[src/rtl/pulse_seq_multi.sv]
// Multi-channel gated pulse-train sequencer: NCH channels of repeated echoes, SYNC marker and
// receiver inhibit, with config double-buffered so it only changes at a period boundary.
module pulse_seq_multi #(
    parameter int unsigned NCH      = 2,
    parameter int unsigned CW       = 32,
    parameter int unsigned RW       = 8,
    parameter int unsigned SYNC_W   = 4,
    parameter int unsigned INH_TAIL = 16
) (
    input  logic              clk,
    input  logic              resetn,
    input  logic              enable,
    input  logic              cfg_valid,
    output logic              cfg_ready,
    input  logic [CW-1:0]     cfg_period,
    input  logic [NCH*CW-1:0] cfg_delay,
    input  logic [NCH*CW-1:0] cfg_width,
    input  logic [NCH*CW-1:0] cfg_spacing,
    input  logic [NCH*RW-1:0] cfg_repeat,
    output logic              sync_on,
    output logic [NCH-1:0]    pulse_on,
    output logic              inhib,
    output logic              period_done,
    output logic              busy
);

    localparam int unsigned EW = CW + 1;
    localparam int unsigned LW = RW + 1;
    localparam int unsigned TW = $clog2(INH_TAIL + 2);

    typedef enum logic {S_IDLE, S_RUN} state_t;
    typedef enum logic [1:0] {CH_WAIT, CH_ON, CH_GAP, CH_DONE} ch_st_t;

    state_t            state_q, state_d;
    logic [CW-1:0]     cnt_q, cnt_d;
    logic [CW-1:0]     act_period_q, act_period_d, sh_period_q, sh_period_d;
    logic [NCH*CW-1:0] act_delay_q, act_delay_d, sh_delay_q, sh_delay_d;
    logic [NCH*CW-1:0] act_width_q, act_width_d, sh_width_q, sh_width_d;
    logic [NCH*CW-1:0] act_spacing_q, act_spacing_d, sh_spacing_q, sh_spacing_d;
    logic [NCH*RW-1:0] act_repeat_q, act_repeat_d, sh_repeat_q, sh_repeat_d;
    logic              pend_q, pend_d, ready_q, ready_d;

    ch_st_t            ch_st_q [NCH];
    ch_st_t            ch_st_d [NCH];
    logic [EW-1:0]     rise_q [NCH];
    logic [EW-1:0]     rise_d [NCH];
    logic [EW-1:0]     fall_q [NCH];
    logic [EW-1:0]     fall_d [NCH];
    logic [LW-1:0]     left_q [NCH];
    logic [LW-1:0]     left_d [NCH];

    logic              sync_q, sync_d, inhib_q, inhib_d, done_q, done_d, busy_q, busy_d;
    logic [NCH-1:0]    pulse_q, pulse_d;
    logic [TW-1:0]     tail_q, tail_d;

    logic [CW-1:0]     per_c;
    logic              run_c, last_c, start_c, load_c, take_c;

    // Effective period is clamped to at least 2 ticks.
    always_comb begin
        per_c   = (act_period_q < CW'(2)) ? CW'(2) : act_period_q;
        run_c   = (state_q == S_RUN);
        last_c  = (cnt_q == per_c - CW'(1));
        start_c = run_c && (cnt_q == '0);
        take_c  = cfg_valid && ready_q;
    end

    always_comb begin
        state_d = state_q;
        cnt_d   = cnt_q;
        load_c  = 1'b0;
        case (state_q)
            S_IDLE: begin
                cnt_d = '0;
                if (enable) begin
                    state_d = S_RUN;
                    load_c  = 1'b1;
                end
            end
            S_RUN: begin
                if (last_c) begin
                    cnt_d  = '0;
                    load_c = 1'b1;
                    if (!enable) state_d = S_IDLE;
                end else begin
                    cnt_d = cnt_q + CW'(1);
                end
            end
            default: state_d = S_IDLE;
        endcase
    end

    // Shadow/active config; a pending shadow promotes only at a period boundary.
    always_comb begin
        act_period_d  = act_period_q;
        act_delay_d   = act_delay_q;
        act_width_d   = act_width_q;
        act_spacing_d = act_spacing_q;
        act_repeat_d  = act_repeat_q;
        sh_period_d   = sh_period_q;
        sh_delay_d    = sh_delay_q;
        sh_width_d    = sh_width_q;
        sh_spacing_d  = sh_spacing_q;
        sh_repeat_d   = sh_repeat_q;
        pend_d        = pend_q;
        if (load_c && pend_q) begin
            act_period_d  = sh_period_q;
            act_delay_d   = sh_delay_q;
            act_width_d   = sh_width_q;
            act_spacing_d = sh_spacing_q;
            act_repeat_d  = sh_repeat_q;
            pend_d        = 1'b0;
        end
        if (take_c) begin
            sh_period_d  = cfg_period;
            sh_delay_d   = cfg_delay;
            sh_width_d   = cfg_width;
            sh_spacing_d = cfg_spacing;
            sh_repeat_d  = cfg_repeat;
            pend_d       = 1'b1;
        end
        ready_d = !pend_d;
    end

    // Per-channel sub-FSM: tracks next rising edge, current falling edge and rises left.
    always_comb begin
        for (int k = 0; k < NCH; k++) begin
            ch_st_t        st;
            logic [EW-1:0] c, per, wid, spc, rise, fall;
            logic [LW-1:0] left;
            logic          hit, on, more;
            c    = EW'(cnt_q);
            per  = EW'(per_c);
            wid  = EW'(act_width_q[k*CW +: CW]);
            spc  = EW'(act_spacing_q[k*CW +: CW]);
            st   = start_c ? CH_WAIT : ch_st_q[k];
            rise = start_c ? EW'(act_delay_q[k*CW +: CW]) : rise_q[k];
            fall = start_c ? '0 : fall_q[k];
            left = start_c ? LW'(act_repeat_q[k*RW +: RW]) + LW'(1) : left_q[k];
            hit  = run_c && (st != CH_DONE) && (left != '0) && (wid != '0) && (c == rise);
            if (hit) begin
                fall = c + wid;
                rise = rise + spc;
                left = left - LW'(1);
            end
            on   = run_c && (wid != '0) && (hit || (c < fall));
            more = (left != '0) && (wid != '0) && (rise < per);
            if (!run_c)     ch_st_d[k] = CH_DONE;
            else if (on)    ch_st_d[k] = CH_ON;
            else if (more)  ch_st_d[k] = (st == CH_WAIT) ? CH_WAIT : CH_GAP;
            else            ch_st_d[k] = CH_DONE;
            rise_d[k]  = rise;
            fall_d[k]  = fall;
            left_d[k]  = left;
            pulse_d[k] = on;
        end
    end

    // Status outputs share the channels' one-tick latency so all edges line up.
    always_comb begin
        sync_d = run_c && (64'(cnt_q) < 64'(SYNC_W));
        done_d = run_c && last_c;
        busy_d = run_c;
        if (!run_c) begin
            inhib_d = 1'b0;
            tail_d  = '0;
        end else if (|pulse_d) begin
            inhib_d = 1'b1;
            tail_d  = TW'(INH_TAIL);
        end else begin
            inhib_d = (tail_q != '0);
            tail_d  = (tail_q != '0) ? tail_q - TW'(1) : '0;
        end
    end

    always_ff @(posedge clk or negedge resetn) begin
        if (!resetn) begin
            state_q       <= S_IDLE;
            cnt_q         <= '0;
            act_period_q  <= '0;
            act_delay_q   <= '0;
            act_width_q   <= '0;
            act_spacing_q <= '0;
            act_repeat_q  <= '0;
            sh_period_q   <= '0;
            sh_delay_q    <= '0;
            sh_width_q    <= '0;
            sh_spacing_q  <= '0;
            sh_repeat_q   <= '0;
            pend_q        <= 1'b0;
            ready_q       <= 1'b1;
            for (int k = 0; k < NCH; k++) begin
                ch_st_q[k] <= CH_DONE;
                rise_q[k]  <= '0;
                fall_q[k]  <= '0;
                left_q[k]  <= '0;
            end
            sync_q  <= 1'b0;
            pulse_q <= '0;
            inhib_q <= 1'b0;
            done_q  <= 1'b0;
            busy_q  <= 1'b0;
            tail_q  <= '0;
        end else begin
            state_q       <= state_d;
            cnt_q         <= cnt_d;
            act_period_q  <= act_period_d;
            act_delay_q   <= act_delay_d;
            act_width_q   <= act_width_d;
            act_spacing_q <= act_spacing_d;
            act_repeat_q  <= act_repeat_d;
            sh_period_q   <= sh_period_d;
            sh_delay_q    <= sh_delay_d;
            sh_width_q    <= sh_width_d;
            sh_spacing_q  <= sh_spacing_d;
            sh_repeat_q   <= sh_repeat_d;
            pend_q        <= pend_d;
            ready_q       <= ready_d;
            for (int k = 0; k < NCH; k++) begin
                ch_st_q[k] <= ch_st_d[k];
                rise_q[k]  <= rise_d[k];
                fall_q[k]  <= fall_d[k];
                left_q[k]  <= left_d[k];
            end
            sync_q  <= sync_d;
            pulse_q <= pulse_d;
            inhib_q <= inhib_d;
            done_q  <= done_d;
            busy_q  <= busy_d;
            tail_q  <= tail_d;
        end
    end

    assign cfg_ready   = ready_q;
    assign sync_on     = sync_q;
    assign pulse_on    = pulse_q;
    assign inhib       = inhib_q;
    assign period_done = done_q;
    assign busy        = busy_q;

endmodule
[config.mk]
export PLATFORM = ihp-sg13g2
export DESIGN_NAME = pulse_seq_multi
export DESIGN_NICKNAME = d
export VERILOG_FILES = /design/src/rtl/pulse_seq_multi.sv
export SDC_FILE = /design/constraint.sdc
export NUM_CORES = 2
export LEC_CHECK = 0
export ABC_AREA = 1
export BUFFER_PORTS_ARGS = -buffer_cell sg13g2_buf_4
export CAP_MARGIN = 20
export CORE_MARGIN = 24
export CORE_UTILIZATION = 59
export DETAILED_ROUTE_END_ITERATION = 8
export GPL_TIMING_DRIVEN = 0
export PLACE_DENSITY = 0.85
export SYNTH_ARGS = -nofsm -noshare
export SYNTH_HDL_FRONTEND = slang
export SYNTH_SLANG_ARGS = --single-unit
export TNS_END_PERCENT = 5
[constraint.sdc]
create_clock -name clk -period 4.5 [get_ports clk]
set_input_delay 0.45 -clock clk [delete_from_list [all_inputs] [get_ports clk]]
set_output_delay 0.45 -clock clk [all_outputs]
set_load 0.02 [all_outputs]
# ---- Word level (Yosys, flattened, before mapping)
# Cells that the tools add are included.
dict set report totals {
  latchBits 0
  ff_bits 680
  input_bits 244
  word_cells 123
  out_inout_bits 7
  rom_bits 0
  mem_bits_rw 0
  memories 0
}
dict set report op_classes {
  eq_ne 5
  n_reduce_logical 35
  div 0
  n_bitwise 1
  n_mux 37
  addsub 11
  n_lt_le_gt_ge 6
  mul 0
  shift 0
}
# operator n
set op_table {}
lappend op_table {{33-bit 2-to-1 mux} 8}
lappend op_table {{32-bit by 32-bit adder with 33-bit output} 2}
lappend op_table {{33-bit by 32-bit adder with 33-bit output} 2}
lappend op_table {{32-bit by 33-bit == test with 1-bit output} 2}
lappend op_table {{32-bit by 33-bit less-than comparator with 1-bit output} 2}
lappend op_table {{33-bit by 32-bit less-than comparator with 1-bit output} 2}
lappend op_table {{32-bit 2-to-1 mux} 2}
lappend op_table {{32-bit one-hot mux with 2 select lines} 1}
lappend op_table {{32-bit nonzero test} 2}
lappend op_table {{9-bit 2-to-1 mux} 4}
lappend op_table {{9-bit nonzero test} 4}
lappend op_table {{32-bit by 1-bit adder with 32-bit output, second input constant} 1}
lappend op_table {{32-bit == test} 1}
lappend op_table {{32-bit logical NOT} 1}
lappend op_table {{32-bit by 2-bit less-than comparator with 1-bit output, second input constant} 1}
lappend op_table {{32-bit by 3-bit less-than comparator with 1-bit output, second input constant} 1}
lappend op_table {{32-bit by 1-bit subtractor with 32-bit output, second input constant} 1}
lappend op_table {{1-bit logical AND} 21}
lappend op_table {{2-bit 2-to-1 mux} 10}
lappend op_table {{8-bit by 1-bit adder with 9-bit output, second input constant} 2}
lappend op_table {{9-bit by 1-bit subtractor with 9-bit output, second input constant} 2}
lappend op_table {{5-bit 2-to-1 mux} 3}
lappend op_table {{1-bit 2-to-1 mux} 7}
lappend op_table {{5-bit nonzero test} 1}
lappend op_table {{other kinds (8)} 12}

# ---- Depth between registers and ports, before layout
dict set report logic_depth {
  word_depth 15
  depth_mapped 62
  depth_no_buf 57
}

# ---- Worst setup path before layout
# OpenSTA, ideal clock, no wires.
dict set report synth_timing {
  path_type {register to register}
  from {register act_period_q[17]}
  to {register act_width_q[10]}
  stages_incl_launch_ff 43
  t_arrival_ns 3.597
  setup_ns 0.122
  path_slack_ns 0.781
  period_less_slack_ns 3.719
  cell_sequence {dfrbpq_1 -> buf_4 -> nor4_1 -> nand4_1 -> nor4_2 -> nor2_2 -> inv_4 -> nor2_2 -> inv_1 -> nor2_2 -> inv_1 -> nor2_1 -> inv_2 -> nor2_2 -> inv_1 -> nor2_2 -> inv_2 -> nor3_2 -> [7 not listed] -> buf_4 -> nor3_2 -> inv_2 -> nor3_2 -> nand2_1 -> xnor2_1 -> xnor2_1 -> nor3_2 -> nand3_1 -> nor4_2 -> nand2b_2 -> buf_8 -> nand3_1 -> buf_4 -> buf_8 -> buf_16 -> buf_16 -> a21oi_1}
}
dict set report synth_between {
  elab_chain_len 7
}
# element line_no
set synth_lines {}
lappend synth_lines {{start, declared} 36} ;# logic [CW-1:0] act_period_q, act_period_d, sh_period_q, sh_period_d;
lappend synth_lines {{start signal, assigned} 207} ;# act_period_q <= act_period_d;
lappend synth_lines {{32-bit by 2-bit less-than comparator with 1-bit output} 61} ;# per_c = (act_period_q < CW'(2)) ? CW'(2) : act_period_q;
lappend synth_lines {{32-bit 2-to-1 mux (*)} 61}
lappend synth_lines {{32-bit by 1-bit subtractor with 32-bit output (*)} 63} ;# last_c = (cnt_q == per_c - CW'(1));
lappend synth_lines {{32-bit == test (*)} 63}
lappend synth_lines {{1-bit 2-to-1 mux (*)} 81} ;# if (last_c) begin
lappend synth_lines {{1-bit one-hot mux with 2 select lines (*)} 72} ;# case (state_q)
lappend synth_lines {{1-bit logical AND (*)} 106} ;# if (load_c && pend_q) begin
lappend synth_lines {{end signal, assigned} 209} ;# act_width_q <= act_width_d;
lappend synth_lines {{end, declared} 38} ;# logic [NCH*CW-1:0] act_width_q, act_width_d, sh_width_q, sh_width_d;
# Every way passes the cells marked *; elsewhere a longest branch is shown, timed or not.
# A chain may end at the register's enable or synchronous reset.

==> run summary <==
Status = finished with violations
Failing checks = max-fanout violations, negative setup slack
Largest net degree at the start of global routing = 17
Post-DP Area = 0.07845 mm^2
Slowest cell on crit path = o21ai_1
Die X = 399.1 um
Layout area overhead = 22.27%
HPWL Detailed = 158100 um
Switch share = 16.74%
Total grt overflow = 0
Relative slew slack = 78.08%
Worst setup EP type = register
Register area share after synthesis = 45.81%
CP max stage delay = 260 ps
RSZ-0062 raised after global routing = yes
DRT iter0 DRCs = 3974
First-pass GRT wire length = 305500 um
Post-Synthesis Cell Area = 0.07272 mm^2
Initial Util = 59.59%
Bufs on Longest Clock Path = 3
LEAKAGE = 2918 nW
Worst-skew pair later-pin latency = 350 ps
Detailed-route wire length per cell = 37.25 um
Total track usage = 17.00%
WP data required = 4720 ps
Clk pwr share = 36.0%
Fin crit period = 5217 ps
Final hold slack = 279.3 ps
CTS tree = built
Final count of pins violating max slew = 0
Final nets = 6066
Max-fanout violation count = 1
CP bufs+invs = 43
Root Driver = buf_16
Final setup viols = 288
Worst Path Arrival = 5440 ps
Worst Tran Pin Value = 549.7 ps
Cts hold-fix bufs = 0
Vias per cell = 6.846
Internal power = 12.90 mW
Row cnt = 92
Sink Count = 680
Cells after Synth = 4913
Vias in the first global route = 37.73k
Part of the cycle the worst path needs = 115.9%
Core ar. = 0.1220 mm^2
DRT Pass-1 Iters = 7
Mapped Avg Cell Area = 14.80 um^2
Die area = 0.1593 mm^2
Fraction of layout cells with a size suffix above 1 = 19.74%
Routed WL = 217200 um
Syn Nets = 5157
# IOs = 251
FMAX = 191.7 MHz
Ant. Diodes = 0
P per Cell Area = 174.3 mW/mm^2
Cell Count, Final, Fillers Out = 5831
Maximum VDD drop = 0.006515 V
Register share of total power = 58.7%
H-tree depth reported by CTS = 4
Layout Cell Area excl Fill = 0.08891 mm^2
Clock transition at path regs = 30 ps
Via count = 39.92k
DP Cell Count = 5453
Top FF cell, synth = dfrbpq_1
Hold Vio Cnt, Final = 0
Combinational Power Share = 5.3%
PnR worst setup slack = -716.9 ps
Max_cap viols = 0
Crit path launch type = register
Routability cong. = 0.6277
Synth unique cells = 40
Psw = 2.595 mW
DRC = 0
Tap Cells = 0
Setup CP Type = register to register
Delay-heaviest family, CP = buffers and inverters
Skew final = 16.03 ps
Worst-path fanout max = 8
Ys Warns = 1
CTS Buf Count = 102
Hold Crit Class = input port to register
ANT nets after route = 0
Chip height = 399.1 um
Initial antenna violation count = 0
IO buf count = 250
CP most frequent cell = buf_1
Synthesis-stage register bit count = 680
through the flow:
stage                     util [%]  setup TNS [ps]  total power, mW  worst slack, ps
after floorplan                  -               0            9.468            780.9
after global placement       62.57         -215730            9.958           -717.5
after detailed placement     64.29         -277520            9.936            -2571
after CTS                    71.74          -73170            15.41           -453.6
after global routing         72.87         -183980            15.79           -867.1
final                        72.87         -132160            15.50           -716.9
power by group through the flow:
stage / sequential (mW) / clock (mW) / combinational (mW)
after global placement: 9.25 / 0 / 0.712
after global routing: 9.15 / 5.74 / 0.898
after detailed placement: 9.14 / 0 / 0.791
after CTS: 9.10 / 5.51 / 0.804
after floorplan: 9.04 / 0 / 0.426
final: 9.10 / 5.58 / 0.819
worst reg2reg max path, delay by kind of cell (launching register included):
family | cells | stage delay [ps]
AO/OA/AOI/OAI | 1 | 270
flip-flops | 1 | 200
buffers and inverters | 43 | 3420
XOR/XNOR | 1 | 160
AND/OR/NAND/NOR | 12 | 1090
Yosys cell counts, types with 5 or more instances:
cell type,count,area (um^2)
a21o_1,15,190.5
nand2_2,85,925.3
buf_8,64,1510
inv_2,27,196.0
nor4_2,6,130.6
inv_1,554,3016
nor4_1,38,413.7
nand3_1,224,2032
nor2b_1,66,598.8
nor3_1,75,680.4
nor3_2,7,114.3
buf_2,25,226.8
nand2b_2,13,188.7
a21oi_2,15,217.7
nand3b_1,29,368.3
inv_4,25,272.2
or2_1,5,45.36
nor2_1,662,4805
nand4_1,55,598.8
nand2b_1,144,1306
buf_1,80,580.6
a22oi_1,51,553.3
buf_16,43,1950
nor2_2,30,326.6
mux2_1,122,2214
a21oi_1,404,3665
and2_1,17,154.2
o21ai_1,275,2495
nand2_1,830,6024
xnor2_1,127,1843
xor2_1,34,493.5
dfrbpq_1,680,33310
buf_4,73,1060
routing by layer:
layer,wire length [um],track usage (%),share of wire [%]
Metal4,31610,4.610,15
Metal3,91200,26.27,42
Metal2,90640,37.93,42
Metal5,3766,0.6746,1.7
worst paths after layout:
path / depth (start not counted) / slack (ps) / endpoint / startpoint
max: 57 / -720 / rise_q[1] / cnt_q[18]
min: 3 / 280 / sh_spacing_q[2] / cfg_spacing[2]
max reg2reg: 57 / -720 / rise_q[1] / cnt_q[18]
min reg2reg: 2 / 290 / sh_delay_q[50] / sh_delay_q[50]
max in group asynchronous: 8 / 2380 / act_delay_q[5] / resetn
min in group asynchronous: 3 / 780 / sh_width_q[38] / resetn
sequential cells by signal (all words and copies together) (netlist names), 5 cells and up:
name	flops
sh_spacing_q	64
act_spacing_q	64
fall_q	66
tail_q	5
sh_period_q	32
cnt_q	32
act_repeat_q	16
sh_delay_q	64
act_period_q	32
sh_width_q	64
act_width_q	64
act_delay_q	64
left_q	18
sh_repeat_q	16
rise_q	66
cell type report:
| class | count | area (um^2) |
|---|---|---|
| timing repair buffer | 816 | 10100 |
| fill | 5010 | 33110 |
| buffer | 274 | 5320 |
| clock buffer | 113 | 5126 |
| inverter | 610 | 3609 |
| sequential | 680 | 33340 |
| multi-input combinational | 3338 | 31420 |
cells by family after synthesis:
family          synth area share, %
simple gates                  25.88
buf+inv                       12.24
compound gates                9.814
flops                         45.81
xor+xnor                      3.214
mux                           3.044
cells in the final DEF, fill, tap and decap left out, drive strengths merged, types with 29 or more instances in the layout:
master,synthesis,routed
nand3,224,224
mux2,122,122
inv,610,610
o21ai,275,275
xnor2,127,127
nor2b,69,69
nand2,915,915
nor4,44,44
nor3,82,82
xor2,34,34
dfrbpq,680,680
nor2,692,692
nand4,55,55
buf,285,1203
nand2b,157,157
a22oi,51,51
a21oi,419,419
nand3b,29,29
what timing repair did:
action                                  in CTS  in global routing
setup buffers                              279                 45
gates resized for setup                    353                236
endpoints found under the setup margin     423                306
pin swaps                                   90                 70
Note: power is estimated with default switching activity, not from simulation.
